$ cat src/rtl/purge_reintegration_ctrl_pkg.sv
// Shared types and helpers for the purge/reintegration controller.
// Slot state encoding plus a width helper used to size the slot counters.
package purge_reintegration_ctrl_pkg;

   typedef enum logic [2:0] {
      StInit,
      StActive,
      StWait,
      StRejoin,
      StCheck,
      StRetired
   } slot_state_e;

   // Counter width for values 0..n-1, never narrower than one bit.
   function automatic int unsigned width_of(input int unsigned n);
      return (n > 1) ? $clog2(n) : 1;
   endfunction

endpackage

$ cat src/rtl/purge_reintegration_ctrl_slot_fsm.sv
// Per-module purge/rejoin state machine: forgives transient purges with a delayed J pulse
// and retires a module once its rejoin attempts are used up.
module purge_slot_fsm
   import purge_reintegration_ctrl_pkg::*;
#(
   parameter int unsigned HOLD_CYC  = 8,
   parameter int unsigned MAX_RETRY = 3
) (
   input  logic clk,
   input  logic rst,
   input  logic active_i,
   output logic rejoin_o,
   output logic retired_o,
   output logic purge_o
);

   localparam int unsigned TimerW = width_of(HOLD_CYC);
   localparam int unsigned RetryW = width_of(MAX_RETRY + 1);
   localparam logic [TimerW-1:0] HoldLast = TimerW'(HOLD_CYC - 1);
   localparam logic [RetryW-1:0] MaxRetry = RetryW'(MAX_RETRY);

   slot_state_e       state_q;
   logic [TimerW-1:0] timer_q;
   logic [RetryW-1:0] retry_q;
   logic              rejoin_q;
   logic              retired_q;
   logic              purge_q;

   always_ff @(posedge clk) begin
      if (rst) begin
         state_q   <= StInit;
         timer_q   <= '0;
         retry_q   <= '0;
         rejoin_q  <= 1'b0;
         retired_q <= 1'b0;
         purge_q   <= 1'b0;
      end else begin
         rejoin_q <= 1'b0;
         purge_q  <= 1'b0;
         unique case (state_q)
            // Initial admission pulse; does not consume a retry.
            StInit: begin
               rejoin_q <= 1'b1;
               state_q  <= StRejoin;
            end
            StActive, StCheck: begin
               if (!active_i) begin
                  purge_q <= 1'b1;
                  if (retry_q == MaxRetry) begin
                     retired_q <= 1'b1;
                     state_q   <= StRetired;
                  end else begin
                     retry_q <= retry_q + 1'b1;
                     timer_q <= HoldLast;
                     state_q <= StWait;
                  end
               end else begin
                  state_q <= StActive;
               end
            end
            StWait: begin
               if (timer_q == '0) begin
                  rejoin_q <= 1'b1;
                  state_q  <= StRejoin;
               end else begin
                  timer_q <= timer_q - 1'b1;
               end
            end
            // Switch latches J on this edge, so the outcome is sampled one cycle later.
            StRejoin:  state_q <= StCheck;
            StRetired: state_q <= StRetired;
            default:   state_q <= StInit;
         endcase
      end
   end

   assign rejoin_o  = rejoin_q;
   assign retired_o = retired_q;
   assign purge_o   = purge_q;

endmodule

$ cat src/rtl/purge_reintegration_ctrl.sv
// Reintegration controller for a self-purging voted array: one slot FSM per module plus
// the purge event counter, active popcount and system-failure flag.
module purge_reintegration_ctrl
   import purge_reintegration_ctrl_pkg::*;
#(
   parameter int unsigned N         = 6,
   parameter int unsigned THR       = 4,
   parameter int unsigned HOLD_CYC  = 8,
   parameter int unsigned MAX_RETRY = 3,
   parameter int unsigned CNT_W     = 8
) (
   input  logic                     clk,
   input  logic                     rst,
   input  logic [N-1:0]             active,
   output logic [N-1:0]             rejoin,
   output logic [N-1:0]             retired,
   output logic [$clog2(N+1)-1:0]   active_cnt,
   output logic [CNT_W-1:0]         purge_cnt,
   output logic                     sys_fail
);

   localparam int unsigned AcW = $clog2(N + 1);
   localparam logic [AcW-1:0] Thr = AcW'(THR);

   logic [N-1:0]     purge_vec;
   logic [AcW-1:0]   purge_num;
   logic [AcW-1:0]   active_num;
   logic [CNT_W:0]   purge_sum;
   logic [CNT_W-1:0] purge_cnt_d;
   logic [CNT_W-1:0] purge_cnt_q;
   logic [AcW-1:0]   active_cnt_q;
   logic             sys_fail_q;

   for (genvar i = 0; i < N; i++) begin : g_slot
      purge_slot_fsm #(
         .HOLD_CYC  (HOLD_CYC),
         .MAX_RETRY (MAX_RETRY)
      ) u_slot (
         .clk       (clk),
         .rst       (rst),
         .active_i  (active[i]),
         .rejoin_o  (rejoin[i]),
         .retired_o (retired[i]),
         .purge_o   (purge_vec[i])
      );
   end

   always_comb begin
      purge_num  = '0;
      active_num = '0;
      for (int i = 0; i < N; i++) begin
         purge_num  = purge_num + AcW'(purge_vec[i]);
         active_num = active_num + AcW'(active[i]);
      end
   end

   // One extra bit catches the carry so the counter clamps instead of wrapping.
   assign purge_sum   = {1'b0, purge_cnt_q} + {{(CNT_W + 1 - AcW){1'b0}}, purge_num};
   assign purge_cnt_d = purge_sum[CNT_W] ? {CNT_W{1'b1}} : purge_sum[CNT_W-1:0];

   always_ff @(posedge clk) begin
      if (rst) begin
         purge_cnt_q  <= '0;
         active_cnt_q <= '0;
         sys_fail_q   <= 1'b0;
      end else begin
         purge_cnt_q  <= purge_cnt_d;
         active_cnt_q <= active_num;
         sys_fail_q   <= (active_num < Thr);
      end
   end

   assign purge_cnt  = purge_cnt_q;
   assign active_cnt = active_cnt_q;
   assign sys_fail   = sys_fail_q;

endmodule

$ cat config.mk
export PLATFORM = ihp-sg13g2
export DESIGN_NAME = purge_reintegration_ctrl
export DESIGN_NICKNAME = d
export VERILOG_FILES = /design/src/rtl/purge_reintegration_ctrl_pkg.sv /design/src/rtl/purge_reintegration_ctrl_slot_fsm.sv /design/src/rtl/purge_reintegration_ctrl.sv
export SDC_FILE = /design/constraint.sdc
export NUM_CORES = 1
export LEC_CHECK = 0
export BUFFER_PORTS_ARGS = -buffer_cell sg13g2_buf_2
export CAP_MARGIN = 20
export CORE_MARGIN = 22
export CORE_UTILIZATION = 45
export CTS_CLUSTER_DIAMETER = 80
export DETAILED_ROUTE_END_ITERATION = 8
export PLACE_DENSITY = 0.69
export SKIP_LAST_GASP = 1
export SLEW_MARGIN = 20
export SYNTH_ARGS = -nofsm -noshare
export SYNTH_HDL_FRONTEND = slang
export SYNTH_SLANG_ARGS = --single-unit
$ cat constraint.sdc
create_clock -name clk -period 3 [get_ports clk]
set_clock_uncertainty 0.1 [all_clocks]
set_input_delay 0.3 -clock clk [delete_from_list [all_inputs] [get_ports clk]]
set_output_delay 0.3 -clock clk [all_outputs]
set_load 0.03 [all_outputs]
**Yosys cells after proc, flatten, opt, wreduce, memory -nomap -nowiden**

Index checks and enable logic that the tools add are counted.

- Bits in registers: 78
- Input port bits: 8
- Output and inout bits: 24

- Add/sub/neg operators: 23
- Order comparisons: 1
- Equality and inequality tests: 60
- Multiplexer cells: 67
- Bitwise operators: 18
- Reductions and logical operators: 48

Operator list:

| cell | number |
|---|---|
| 2-to-1 mux 3 bit | 36 |
| case mux 3 bit (5 select lines) | 6 |
| == test 3 x 2 -> 1 bit, second input constant | 12 |
| == test 3 bit, second input constant | 12 |
| logical NOT 3 bit | 12 |
| != test 2 bit, second input constant | 18 |
| case mux 3 bit (2 select lines) | 6 |
| AND reduction 3 bit | 12 |
| AND reduction 4 bit | 6 |
| OR reduction 2 bit | 12 |
| adder 3 x 1 -> 3 bit | 6 |
| == test 3 x 1 -> 1 bit, second input constant | 6 |
| NOT 1 bit | 18 |
| subtractor 3 x 1 -> 3 bit, second input constant | 6 |
| adder 2 x 1 -> 2 bit, second input constant | 6 |
| == test 2 bit, second input constant | 6 |
| 2-to-1 mux 1 bit | 12 |
| != test 2 x 1 -> 1 bit, second input constant | 6 |
| case mux 1 bit (2 select lines) | 6 |
| nonzero test 2 bit | 6 |
| adder 8 x 3 -> 9 bit | 1 |
| 2-to-1 mux 8 bit | 1 |
| adder 2 x 1 -> 3 bit | 2 |
| adder 1 x 1 -> 2 bit | 2 |
| less-than comparator 3 bit, second input constant | 1 |

**Longest topological paths before layout**

Gate-level depths: netlist (run 1).

- Word-level depth: 7
- Depth in mapped cells: 9

**By module**

Synthesis (run 1) repeated with hierarchy kept, for this count alone.

- Cells, all modules: 518
- Area total of the unflattened synthesis: 7968.8 sq um

Modules (own cells, without submodules):

| module | times used | cells each | area an instance (sq um) | sequential area each (sq um) |
|---|---|---|---|---|
| purge_slot_fsm | 6 | 63 | 1016.1 | 538.9 |
| purge_reintegration_ctrl | 1 | 140 | 1872.4 | 587.9 |

**Least setup slack after synthesis (run 1)**

OpenSTA, ideal clock, no wires.

- Kind: reg-to-reg
- Start: register purge_cnt_q[0], in the netlist purge_cnt[0]
- End: register purge_cnt_q[6], in the netlist purge_cnt[6]
- Setup time: 122 ps
- Arrival time: 1331 ps
- Setup slack: 1447 ps
- Cell stages (with the launch flop): 10
- Buffers on the path: 2
- Cells stage by stage: dfrbpq_1 > buf_8 > xnor2_1 > xnor2_1 > mux2_2 > a221oi_1 > a221oi_1 > buf_4 > nand3_1 > mux2_1

- Word-level cells in the longest chain between the ends: 2

RTL lines:

| item | line | text |
|---|---|---|
| start, declared | purge_reintegration_ctrl.sv:30 | `logic [CNT_W-1:0] purge_cnt_q;` |
| start signal, assigned | purge_reintegration_ctrl.sv:67 | `purge_cnt_q <= purge_cnt_d;` |
| adder 8 x 3 -> 9 bit | purge_reintegration_ctrl.sv:58 | `assign purge_sum = {1'b0, purge_cnt_q} + {{(CNT_W + 1 - AcW){1'b0}}, purge_num};` |
| 2-to-1 mux 8 bit | purge_reintegration_ctrl.sv:59 | `assign purge_cnt_d = purge_sum[CNT_W] ? {CNT_W{1'b1}} : purge_sum[CNT_W-1:0];` |

No other way between the ends.
A chain may end at the register's enable or synchronous reset.

**Final worst setup path (run 1)**

- Start: register g_slot[2].u_slot.purge_q
- End: register purge_cnt_q[6], in the netlist purge_cnt[6]

- Word-level cells in the longest chain between the ends: 6

RTL lines:

| item | line | text |
|---|---|---|
| start, declared | purge_reintegration_ctrl_slot_fsm.sv:27 | `logic purge_q;` |
| start signal, assigned | purge_reintegration_ctrl_slot_fsm.sv:36 | `purge_q <= 1'b0;` |
| start signal, assigned | purge_reintegration_ctrl_slot_fsm.sv:39 | `purge_q <= 1'b0;` |
| start signal, assigned | purge_reintegration_ctrl_slot_fsm.sv:48 | `purge_q <= 1'b1;` |
| adder 2 x 1 -> 3 bit | purge_reintegration_ctrl.sv:52 | `purge_num = purge_num + AcW'(purge_vec[i]);` |
| adder 3 x 1 -> 3 bit (3 in a row) | purge_reintegration_ctrl.sv:52 |  |
| adder 8 x 3 -> 9 bit | purge_reintegration_ctrl.sv:58 |  |
| 2-to-1 mux 8 bit | purge_reintegration_ctrl.sv:59 |  |

No other way between the ends.

==> summary.txt, run 1 <==
Outcome
  – Outcome: finished with violations
  – Failing checks: fanout limit

Critical path
  – Crit-path max FO: 8
  – Worst Setup Start Kind: flip-flop
  – CP Data Required Time: 3.12 ns
  – Worst Setup Path Type: flip-flop to flip-flop
  – Crit path cell chain: buf_1 > nor2_2 > a221oi_1 > and4_2 > a22oi_1 > a221oi_1 > buf_1 > nand3_1 > mux2_1
  – Critical Path AT: 1.90 ns
  – Slowest stage delay, CP: 0.23 ns
  – CP max stage cell: and4_2
  – Worst setup EP type: flip-flop

Die
  – Die W: 175 um
  – Core area: 16800 sq um
  – Row count: 34
  – # IOs: 32
  – Area of the die: 30600 sq um
  – Die span in y: 175 um
  – # Taps: 0
  – Initial Util: 46.0%

Place
  – Dpl hpwl: 8790 um
  – Post-DP Area: 8270 sq um
  – RePlAce Congestion: 0.484
  – Port bufs: 31

Clock network
  – Total CTS buffers: 17
  – Setup Fix Bufs, Post-CTS: 0
  – H-tree levels: 4
  – Reg clk slew, reported paths: 0.03 ns
  – Clock Latency Late Sink: 0.33 ns
  – Root Driver: buf_4
  – CTS max path bufs: 2
  – Clk sink count: 78
  – CTS tree: built

STA
  – Max-slew violation count: 0
  – Max Freq: 0.562 GHz
  – Worst Hold Margin: 0.129 ns
  – Worst Max-Slew Pin Slew: 0.387 ns
  – Slew Limit Headroom: 84.6%
  – Fin. Hold Viols: 0
  – Max-fanout violation count: 1
  – Tcrit/Tclk final: 59.4%
  – Crit path time final: 1.78 ns
  – Unrepaired setup endpoints after global routing: no
  – Setup_tns: 0 ns
  – Final Setup Violations: 0

Synthesis
  – Most used flip-flop cell after synthesis: dfrbpq_1
  – Area leader, netlist: dfrbpq_1
  – Unique cell type count in the Yosys netlist: 35
  – #FFs+latches synth: 78
  – YS warnings: 1
  – Syn_area_per_cell: 16.2 sq um
  – Synth top area cells: dfrbpq_1 (50%), a21oi_1 (6.9%), a221oi_1 (4.9%)
  – Synthesized cell area: 7710 sq um
  – Post-Synthesis Cells: 475
  – Synth top area share: 49.5%
  – Sequential share of the synthesized area: 49.5%

Layout
  – Most frequent cells in the layout: dfrbpq_1 (78), tiehi (78), a21oi_1 (59)
  – N_diodes: 0
  – P&R area growth vs syn: 12.6%
  – Post-route cell area: 8690 sq um
  – Register Area: 3820 sq um
  – Fillers: 979
  – Share of cells above drive strength 1: 9.08%
  – Nets@finish: 592
  – Area of the multi-input gates: 3280 sq um

Power and ir drop
  – Post-route total power: 2.69 mW
  – Lkg Pwr: 540 nW
  – Peak supply drop: 6.45 mV
  – Pwr/cell area: 310 nW/um^2

Global route
  – Largest net degree at the start of global routing: 17
  – Initial antenna violation count: 0
  – First-pass GRT wire length: 19200 um
  – Total Routing Usage GR: 5.30%
  – Vias in the first global route: 3314
  – Total grt overflow: 0

Route
  – # DRC: 0
  – Vias per cell: 5.56
  – DRT iter0 DRCs: 159
  – Antenna viol nets, final: 0
  – Drt first pass iters: 4
  – DRT Wirelength: 11300 um
  – WL/cell: 19.4 um
  – Via count: 3248

Min path
  – Hold Crit Class: input port to flip-flop

Job
  – Max-Cap Viols: 0
-- report_power, final --
group          total, mW  switching (mW)  internal [mW]
combinational      0.392           0.225          0.167
clock              0.666           0.262          0.403
sequential          1.63          0.0698           1.56
total               2.69           0.557           2.13
-- final timing paths --
kind,from,to,slack [ns],depth (start not counted)
worst max-delay path,g_slot[2].u_slot.purge_o,purge_cnt[6],1.22,9
worst min-delay path,active[4],active_cnt[1],0.13,3
worst max register to register,g_slot[2].u_slot.purge_o,purge_cnt[6],1.22,9
worst min register to register,g_slot[4].u_slot.retry_q[1],g_slot[4].u_slot.retry_q[1],0.19,2
-- cell families (layout without fill, tap and decap cells) --
logic type	count (synthesis)	after routing	synth area share, %
buffers and inverters	70	102	7.86
and+or+nand+nor	173	173	19.5
muxes	4	4	0.964
xor gates and xnor gates	29	29	5.46
DFF	78	78	49.5
AOI/OAI and AO/OA	120	120	16.6
other	1	78	0.0941
-- final cells by class --
cell class	count	share of cell area [%]
flip-flops and latches	78	44.0
multi-input cells	326	37.8
tie cells	78	6.52
repair buffers	54	5.26
clock buffers	17	4.51
inverters	29	1.82
clock inverters	2	0.125
-- stage by stage --
stage / instances / setup slack (ns) / utilization (%)
after floorplan: 552 / 1.45 / -
after global placement: 564 / 1.29 / 49.3
after detailed placement: 564 / 1.24 / 49.3
after CTS: 584 / 1.23 / 51.8
after global routing: 584 / 1.10 / 51.8
final: 584 / 1.22 / 51.8
-- routing by layer --
layer   vias to the layer above  global-route usage (%)  share of wire (%)  routed length [um]
Metal1                     1823                       -                  -                   -
Metal2                     1393                    13.8                 57                6500
Metal3                       32                    8.05                 41                4680
Metal4                        0                       0                1.1                 128
Metal5                        -                       0                  0                   0
-- repair_timing --
action / 4_1_cts / 5_1_grt
endpoints found under the hold margin: 1 / 0
setup endpoints to repair: 0 / 0
resized for setup: 0 / 0
hold buffers: 1 / 0
-- worst max-delay path: cells and delay by family, from the launching register on --
family	cells	cell delay (ns)
buffers and inverters	2	0.37
AND/OR/NAND/NOR	3	0.46
flip-flops	1	0.21
AO/OA/AOI/OAI	3	0.39
multiplexers	1	0.15
-- registers in the layout (all words and copies together), names as in the netlist --
| name | flops |
|---|---|
| g_slot.u_slot.state_q | 18 |
| g_slot.u_slot.timer_q | 18 |
| g_slot.u_slot.retry_q | 12 |
| purge_cnt | 8 |
| g_slot.u_slot.purge_o | 6 |
| g_slot.u_slot.rejoin_o | 6 |
| g_slot.u_slot.retired_o | 6 |
| active_cnt | 3 |
| sys_fail | 1 |
-- synth_stat cells, drive strengths merged (11+ instances only) --
cell type  instances
a21o              11
a21oi             59
a221oi            26
and2              13
buf               41
dfrbpq            78
inv               29
nand2             38
nand2b            13
nor2              36
nor2b             12
nor3              25
o21ai             20
or2               13
xnor2             19
No activity file was read; power rests on OpenSTA's default activity.
==> inputs of run 2 (changes only) <==
- ABC_AREA: default -> 1
- PLACE_DENSITY: 0.69 -> 0.7
- clock period: 3 -> 1.7 ns (I/O delays scaled with it)
==> summary.txt, run 2 <==
STA
  – Max-fanout violation count: 1 (unchanged)
  – Final Setup Violations: 0 (unchanged)
  – Setup_tns: 0 ns (unchanged)
  – Slew Limit Headroom: 92.1% (was 84.6%)
  – Worst Max-Slew Pin Slew: 0.198 ns (was 0.387 ns)
  – Tcrit/Tclk final: 99.3% (was 59.4%)
  – Unrepaired setup endpoints after global routing: yes (was no)
  – Crit path time final: 1.69 ns (was 1.78 ns)
  – Max-slew violation count: 0 (unchanged)
  – Fin. Hold Viols: 0 (unchanged)
  – Max Freq: 0.593 GHz (was 0.562 GHz)

Route
  – # DRC: 0 (unchanged)
  – DRT Wirelength: 9800 um (was 11300 um)
  – Antenna viol nets, final: 0 (unchanged)
  – Via count: 2898 (was 3248)
  – Drt first pass iters: 4 (unchanged)
  – DRT iter0 DRCs: 102 (was 159)
  – WL/cell: 17.1 um (was 19.4 um)
  – Vias per cell: 5.05 (was 5.56)

Critical path
  – Worst Setup Start Kind: flip-flop (unchanged)
  – CP max stage cell: dfrbpq_2 (was and4_2)
  – Crit-path max FO: 5 (was 8)
  – CP Data Required Time: 1.80 ns (was 3.12 ns)
  – Crit path cell chain: inv_2 > nand2_2 > nand3_1 > nand2_2 > xor2_1 > xnor2_1 > nor2b_2 > nor2b_2 > nor2b_2 > nor2b_2 > nor3_2 > nand4_1 > buf_2 > a21oi_1 (was buf_1 > nor2_2 > a221oi_1 > and4_2 > a22oi_1 > a221oi_1 > buf_1 > nand3_1 > mux2_1)
  – Cell family with most CP delay: simple AND/OR/NAND/NOR gates (unchanged)
  – Most frequent CP cell: nor2b_2
  – Critical Path AT: 1.79 ns (was 1.90 ns)
  – Slowest stage delay, CP: 0.19 ns (was 0.23 ns)
  – Worst setup EP type: flip-flop (unchanged)
  – WP buf/inv: 2 (unchanged)
  – Worst Setup Path Type: flip-flop to flip-flop (unchanged)

Power and ir drop
  – Flop pwr share: 61.2% (was 60.6%)
  – Combinational power share: 14.1% (was 14.6%)
  – Pwr/cell area: 574 nW/um^2 (was 310 nW/um^2)
  – Clock power frac: 24.7% (was 24.8%)
  – Sw Pwr: 0.959 mW (was 0.557 mW)
  – Lkg Pwr: 460 nW (was 540 nW)
  – Peak supply drop: 4.65 mV (was 6.45 mV)
  – Sw Ratio: 20.3% (was 20.7%)
  – P_int: 3.77 mW (was 2.13 mW)

Die
  – Die span in y: 168 um (was 175 um)
  – Area of the die: 28200 sq um (was 30600 sq um)
  – # Taps: 0 (unchanged)
  – Initial Util: 46.2% (was 46.0%)
  – Core area: 15000 sq um (was 16800 sq um)
  – Die W: 168 um (was 175 um)
  – # IOs: 32 (unchanged)
  – Row count: 32 (was 34)

Layout
  – Final Non-Filler Cells: 574 (was 584)
  – P&R area growth vs syn: 19.1% (was 12.6%)
  – Largest registers: g_slot.u_slot.state_q (18), g_slot.u_slot.timer_q (18), g_slot.u_slot.retry_q (12) (unchanged)
  – Share of cells above drive strength 1: 12.2% (was 9.08%)
  – Most frequent cells in the layout: tiehi (78), nor2_1 (77), dfrbpq_1 (76) (was dfrbpq_1 (78), tiehi (78), a21oi_1 (59))
  – Nets@finish: 582 (was 592)
  – Commonest non-fill, non-tap cell in the layout: tiehi
  – N_diodes: 0 (unchanged)
  – Post-route cell area: 8230 sq um (was 8690 sq um)

Outcome
  – Outcome: finished with violations (unchanged)
  – Failing checks: fanout limit (unchanged)

Clock network
  – Reg clk slew, reported paths: 0.03 ns (about the same)
  – H-tree levels: 4 (unchanged)
  – Root Driver: buf_4 (unchanged)
  – Total CTS buffers: 17 (unchanged)
  – Clk sink count: 78 (unchanged)
  – Clock Latency Late Sink: 0.33 ns (about the same)
  – CTS tree: built (unchanged)
  – CTS max path bufs: 2 (unchanged)

Global route
  – Largest net degree at the start of global routing: 17 (unchanged)
  – Initial antenna violation count: 0 (unchanged)
  – Vias in the first global route: 2935 (was 3314)
  – First-pass GRT wire length: 16200 um (was 19200 um)
  – Total Routing Usage GR: 4.96% (was 5.30%)
  – Total grt overflow: 0 (unchanged)

Place
  – Dpl hpwl: 7800 um (was 8790 um)
  – Post-DP Area: 7680 sq um (was 8270 sq um)
  – RePlAce Congestion: 0.492 (was 0.484)
  – Placed Instances: 546 (was 564)
  – Port bufs: 31 (unchanged)

Synthesis
  – Top-count cell post-synth: dfrbpq_1 (unchanged)
  – Most used flip-flop cell after synthesis: dfrbpq_1 (unchanged)
  – Synthesized cell area: 6910 sq um (was 7710 sq um)
  – Synth top area cells: dfrbpq_1 (55%), nor2_1 (8.1%), a21oi_1 (6.8%) (was dfrbpq_1 (50%), a21oi_1 (6.9%), a221oi_1 (4.9%))
  – Area leader, netlist: dfrbpq_1 (unchanged)
  – Compound-gate portion of the synthesized area: 12.1% (was 16.6%)
  – Sequential share of the synthesized area: 55.3% (was 49.5%)
  – Synth top area share: 55.3% (was 49.5%)
  – Commonest cells post-synth: dfrbpq_1 (78), nor2_1 (77), inv_1 (62), a21oi_1 (52), nand2_1 (40) (was dfrbpq_1 (78), a21oi_1 (59), nand2_1 (38), nor2_1 (34), buf_1 (33))
  – #FFs+latches synth: 78 (unchanged)
  – Syn_area_per_cell: 15.6 sq um (was 16.2 sq um)
  – YS warnings: 1 (unchanged)
  – Post-synthesis xor/xnor area fraction: 3.99% (was 5.46%)
  – Post-synthesis simple-gate area fraction: 20.8% (was 19.5%)
  – Mux contribution to synthesized area: 0% (was 0.964%)
  – Post-Synthesis Cells: 443 (was 475)
  – Unique cell type count in the Yosys netlist: 29 (was 35)
  – Main combinational cell family by area after synthesis: simple AND/OR/NAND/NOR gates (unchanged)

Job
  – Max-Cap Viols: 0 (unchanged)

Min path
  – Hold Crit Class: flip-flop to flip-flop (was input port to flip-flop)
## run 2: cell types whose count changed after synthesis, sizes merged, moves of 9 or more
cell,previous run,this run
a221oi,26,7
and2,13,2
buf,41,20
inv,29,64
nor2,36,78
nor3,25,15
or2,13,0
xnor2,19,10
## run 2: power by group through the flow
stage          clock network, mW  logic (mW)  registers (mW)
6_report                    1.17       0.666            2.89
5_1_grt                     1.27       0.750            2.91
4_1_cts                     1.20       0.663            2.89
3_5_place_dp                   0       0.650            2.92
3_3_place_gp                   0       0.629            2.91
2_1_floorplan                  0       0.494            2.92
## run 2: kinds of logic after synthesis
kind of cell / count (synthesis)
AO/OA/AOI/OAI: 85
AND/OR/NAND/NOR: 176
flip-flops: 78
XOR/XNOR: 19
other: 1
buffers and inverters: 84
## run 2: routing by layer
metal   part of all wire (%)  global-route usage [%]  wire, um
Metal2                    57                    12.6      5570
Metal3                    43                    7.78      4180
Metal4                  0.56                       0        55
Metal5                     0                       0         0
## run 2: path summary, 6_finish.rpt
path                                 end  slack (ns)                         from  cells after the start
min reg2reg  g_slot[4].u_slot.retry_q[1]        0.18  g_slot[4].u_slot.retry_q[1]                      2
max                         purge_cnt[2]        0.01     g_slot[0].u_slot.purge_o                     14
max reg2reg                 purge_cnt[2]        0.01     g_slot[0].u_slot.purge_o                     14
min          g_slot[4].u_slot.retry_q[1]        0.18  g_slot[4].u_slot.retry_q[1]                      2
## run 2: final cells by class
class	instances	area (sq um)
clock buffers	17	392
clock inverters	2	10.9
flip-flops and latches	78	3820
repair buffers	55	523
multi-input cells	280	2560
tie cells	78	566
inverters	64	352
fillers	831	6750
## run 2: worst min-delay path, delay by kind of cell, from the launching register on
kind / cells / cell delay [ns]
AO/OA/AOI/OAI: 1 / 0.04
flip-flops: 1 / 0.18
AND/OR/NAND/NOR: 1 / 0.03
## run 2: through the flow
| step | setup slack, ns | total power [mW] | hold slack, ns | util (%) |
|---|---|---|---|---|
| 4_1_cts | 0.0121 | 4.76 | 0.183 | 54.8 |
| 3_3_place_gp | 0.0675 | 3.54 | 0.174 | 51.3 |
| 6_report | 0.0125 | 4.73 | 0.182 | 55.0 |
| 3_5_place_dp | -0.00814 | 3.57 | 0.174 | 51.3 |
| 5_1_grt | -0.116 | 4.93 | 0.197 | 55.0 |
| 2_1_floorplan | 0.0272 | 3.41 | 0.131 | - |
## run 2: timing repair
item / in CTS / in global routing
pin swaps: 1 / 2
cloned: 0 / 0
endpoints found under the setup margin: 3 / 8
endpoints found under the hold margin: 12 / 0
setup buffers: 1 / 1
hold buffers: 7 / 0
gates resized for setup: 1 / 5
==> inputs of run 3 (changes only) <==
- ABC_AREA: 1 -> default
- PLACE_DENSITY: 0.7 -> 0.69
==> summary.txt, run 3 (synthesis results as in run 1) <==
Layout
  – N_diodes: 0 (unchanged)
  – Largest registers: g_slot.u_slot.state_q (18), g_slot.u_slot.timer_q (18), g_slot.u_slot.retry_q (12) (unchanged)
  – P&R area growth vs syn: 13.8% (was 19.1%)
  – Share of cells above drive strength 1: 9.95% (was 12.2%)
  – Nets@finish: 601 (was 582)
  – Most frequent cells in the layout: tiehi (78), dfrbpq_1 (76), a21oi_1 (58) (was tiehi (78), nor2_1 (77), dfrbpq_1 (76))
  – Fillers: 979 (was 831)
  – Final Non-Filler Cells: 593 (was 574)
  – Commonest non-fill, non-tap cell in the layout: tiehi (unchanged)

STA
  – Worst Hold Margin: 0.0509 ns (was 0.182 ns)
  – Setup_tns: 0 ns (unchanged)
  – Unrepaired setup endpoints after global routing: no (was yes)
  – Final WS setup: 0.114 ns (was 0.0125 ns)
  – Max Freq: 0.631 GHz (was 0.593 GHz)
  – Tcrit/Tclk final: 93.3% (was 99.3%)
  – Final Setup Violations: 0 (unchanged)
  – Max-fanout violation count: 1 (unchanged)
  – Fin. Hold Viols: 0 (unchanged)
  – Max-slew violation count: 0 (unchanged)
  – Worst Max-Slew Pin Slew: 0.348 ns (was 0.198 ns)
  – Crit path time final: 1.59 ns (was 1.69 ns)
  – Slew Limit Headroom: 86.1% (was 92.1%)

Clock network
  – Clk sink count: 78 (unchanged)
  – Root Driver: buf_4 (unchanged)
  – H-tree levels: 4 (unchanged)
  – Reg clk slew, reported paths: 0.03 ns (about the same)
  – CTS tree: built (unchanged)
  – Total CTS buffers: 17 (unchanged)
  – CTS max path bufs: 2 (unchanged)
  – Clock Latency Late Sink: 0.34 ns (was 0.33 ns)

Critical path
  – Crit-path max FO: 8 (was 5)
  – Crit Reg-Reg Startpoint: purge_cnt[0] (was g_slot[0].u_slot.purge_o)
  – Worst setup EP type: flip-flop (unchanged)
  – Worst Setup Start Kind: flip-flop (unchanged)
  – Worst reg2reg path endpoint: purge_cnt[6] (was purge_cnt[2])
  – Critical Path End: purge_cnt[6] (was purge_cnt[2])
  – R2R Setup Slk: 0.11 ns (was 0.01 ns)
  – CP startpoint: purge_cnt[0] (was g_slot[0].u_slot.purge_o)
  – Worst Setup Path Type: flip-flop to flip-flop (unchanged)
  – Critical Path AT: 1.71 ns (was 1.79 ns)
  – Reg2Reg Depth: 8 (was 14)
  – CP Data Required Time: 1.82 ns (was 1.80 ns)

Die
  – Initial Util: 46.0% (was 46.2%)
  – Area of the die: 30600 sq um (was 28200 sq um)
  – Core area: 16800 sq um (was 15000 sq um)
  – Row count: 34 (was 32)
  – Die W: 175 um (was 168 um)
  – Die span in y: 175 um (was 168 um)
  – # Taps: 0 (unchanged)
  – # IOs: 32 (unchanged)

Place
  – Placed Instances: 570 (was 546)
  – Dpl hpwl: 8630 um (was 7800 um)
  – RePlAce Congestion: 0.483 (was 0.492)
  – Port bufs: 31 (unchanged)
  – Post-Place Worst Slack: 0.0260 ns (was -0.00814 ns)

Power and ir drop
  – P_int: 3.77 mW (about the same)
  – Lkg Pwr: 533 nW (was 460 nW)
  – Peak supply drop: 4.95 mV (was 4.65 mV)
  – Flop pwr share: 60.4% (was 61.2%)
  – Clock power frac: 24.9% (was 24.7%)
  – Combinational power share: 14.7% (was 14.1%)
  – Sw Ratio: 20.9% (was 20.3%)
  – Sw Pwr: 0.996 mW (was 0.959 mW)
  – Pwr/cell area: 543 nW/um^2 (was 574 nW/um^2)
  – Post-route total power: 4.77 mW (was 4.73 mW)

Global route
  – Vias in the first global route: 3338 (was 2935)
  – Total grt overflow: 0 (unchanged)
  – GR Layer Usage Metal2: 14.2% (was 12.6%)
  – Metal4 usage: 0.193% (was 0%)
  – Largest net degree at the start of global routing: 17 (unchanged)
  – Total Routing Usage GR: 5.35% (was 4.96%)
  – Initial antenna violation count: 0 (unchanged)
  – Metal3 GRT Util: 7.79% (was 7.78%)
  – GRT busiest layer: Metal2 (unchanged)
  – First-pass GRT wire length: 19100 um (was 16200 um)

Route
  – Drt first pass iters: 4 (unchanged)
  – Vias per cell: 5.58 (was 5.05)
  – Antenna viol nets, final: 0 (unchanged)
  – WL/cell: 19.2 um (was 17.1 um)
  – DRT iter0 DRCs: 194 (was 102)
  – DRT Wirelength: 11400 um (was 9800 um)
  – Via count: 3308 (was 2898)
  – # DRC: 0 (unchanged)

Job
  – Max-Cap Viols: 0 (unchanged)

Min path
  – Hold Crit Class: input port to flip-flop (was flip-flop to flip-flop)

Outcome
  – Failing checks: fanout limit (unchanged)
  – Outcome: finished with violations (unchanged)
run 3: cell count changes in the layout (fill, tap and decap cells not counted), moves of 11 or more:
| cell | before | now |
|---|---|---|
| a221oi_1 | 7 | 26 |
| buf_1 | 15 | 28 |
| inv_1 | 64 | 31 |
| nor2_1 | 77 | 33 |
| nor3_1 | 14 | 25 |
| or2_1 | 0 | 13 |
run 3: worst min path at each step:
stage                                     start                          end  slack (ns)  cells past startpoint
floorplan           g_slot[4].u_slot.retry_q[1]  g_slot[4].u_slot.retry_q[1]        0.16                      2
global placement    g_slot[4].u_slot.retry_q[1]  g_slot[4].u_slot.retry_q[1]        0.17                      2
detailed placement  g_slot[4].u_slot.retry_q[1]  g_slot[4].u_slot.retry_q[1]        0.18                      2
CTS                                   active[2]                active_cnt[1]       0.006                      3
global route                                rst  g_slot[0].u_slot.retry_q[1]        0.06                      3
finish                                      rst  g_slot[5].u_slot.timer_q[2]        0.05                      3
run 3: per-layer routing:
layer   share of wire [%]  routed length, um
Metal5                  0                  0
Metal4                2.1                235
Metal3                 40               4570
Metal2                 58               6580
run 3: cell type report:
cell class | instances | area, sq um | share of cell area [%]
inverter | 29 | 158 | 1.80
timing repair buffer | 63 | 535 | 6.10
clock inverter | 2 | 10.9 | 0.124
clock buffer | 17 | 392 | 4.47
multi-input combinational | 326 | 3290 | 37.5
tie | 78 | 566 | 6.45
sequential | 78 | 3820 | 43.6
run 3: repair_timing:
| item | in CTS | in global routing |
|---|---|---|
| setup endpoints to repair | 0 | 8 |
| hold buffers | 1 | 1 |
| endpoints found under the hold margin | 1 | 1 |
| resized for setup | 0 | 6 |
| setup buffers | 0 | 2 |
run 3: worst max-delay path, cell delays in order (launching register included):
cell and delay, ns:
dfrbpq_1 0.28, xnor2_1 0.14, xnor2_1 0.18, mux2_2 0.23, a221oi_1 0.13, a221oi_1 0.07
buf_2 0.13, nand3_1 0.06, mux2_1 0.16
run 3: stage by stage:
stage	util (%)	area (sq um)
global route	52.3	8780
finish	52.3	8780
global placement	49.5	8310
detailed placement	49.5	8310
floorplan	-	8270
CTS	52.0	8730
run 3: power by group through the flow:
stage / registers, mW / clock network, mW / logic (mW)
floorplan: 2.88 / 0 / 0.590
global placement: 2.89 / 0 / 0.670
detailed placement: 2.90 / 0 / 0.684
CTS: 2.88 / 1.23 / 0.691
global route: 2.90 / 1.29 / 0.789
finish: 2.88 / 1.19 / 0.701
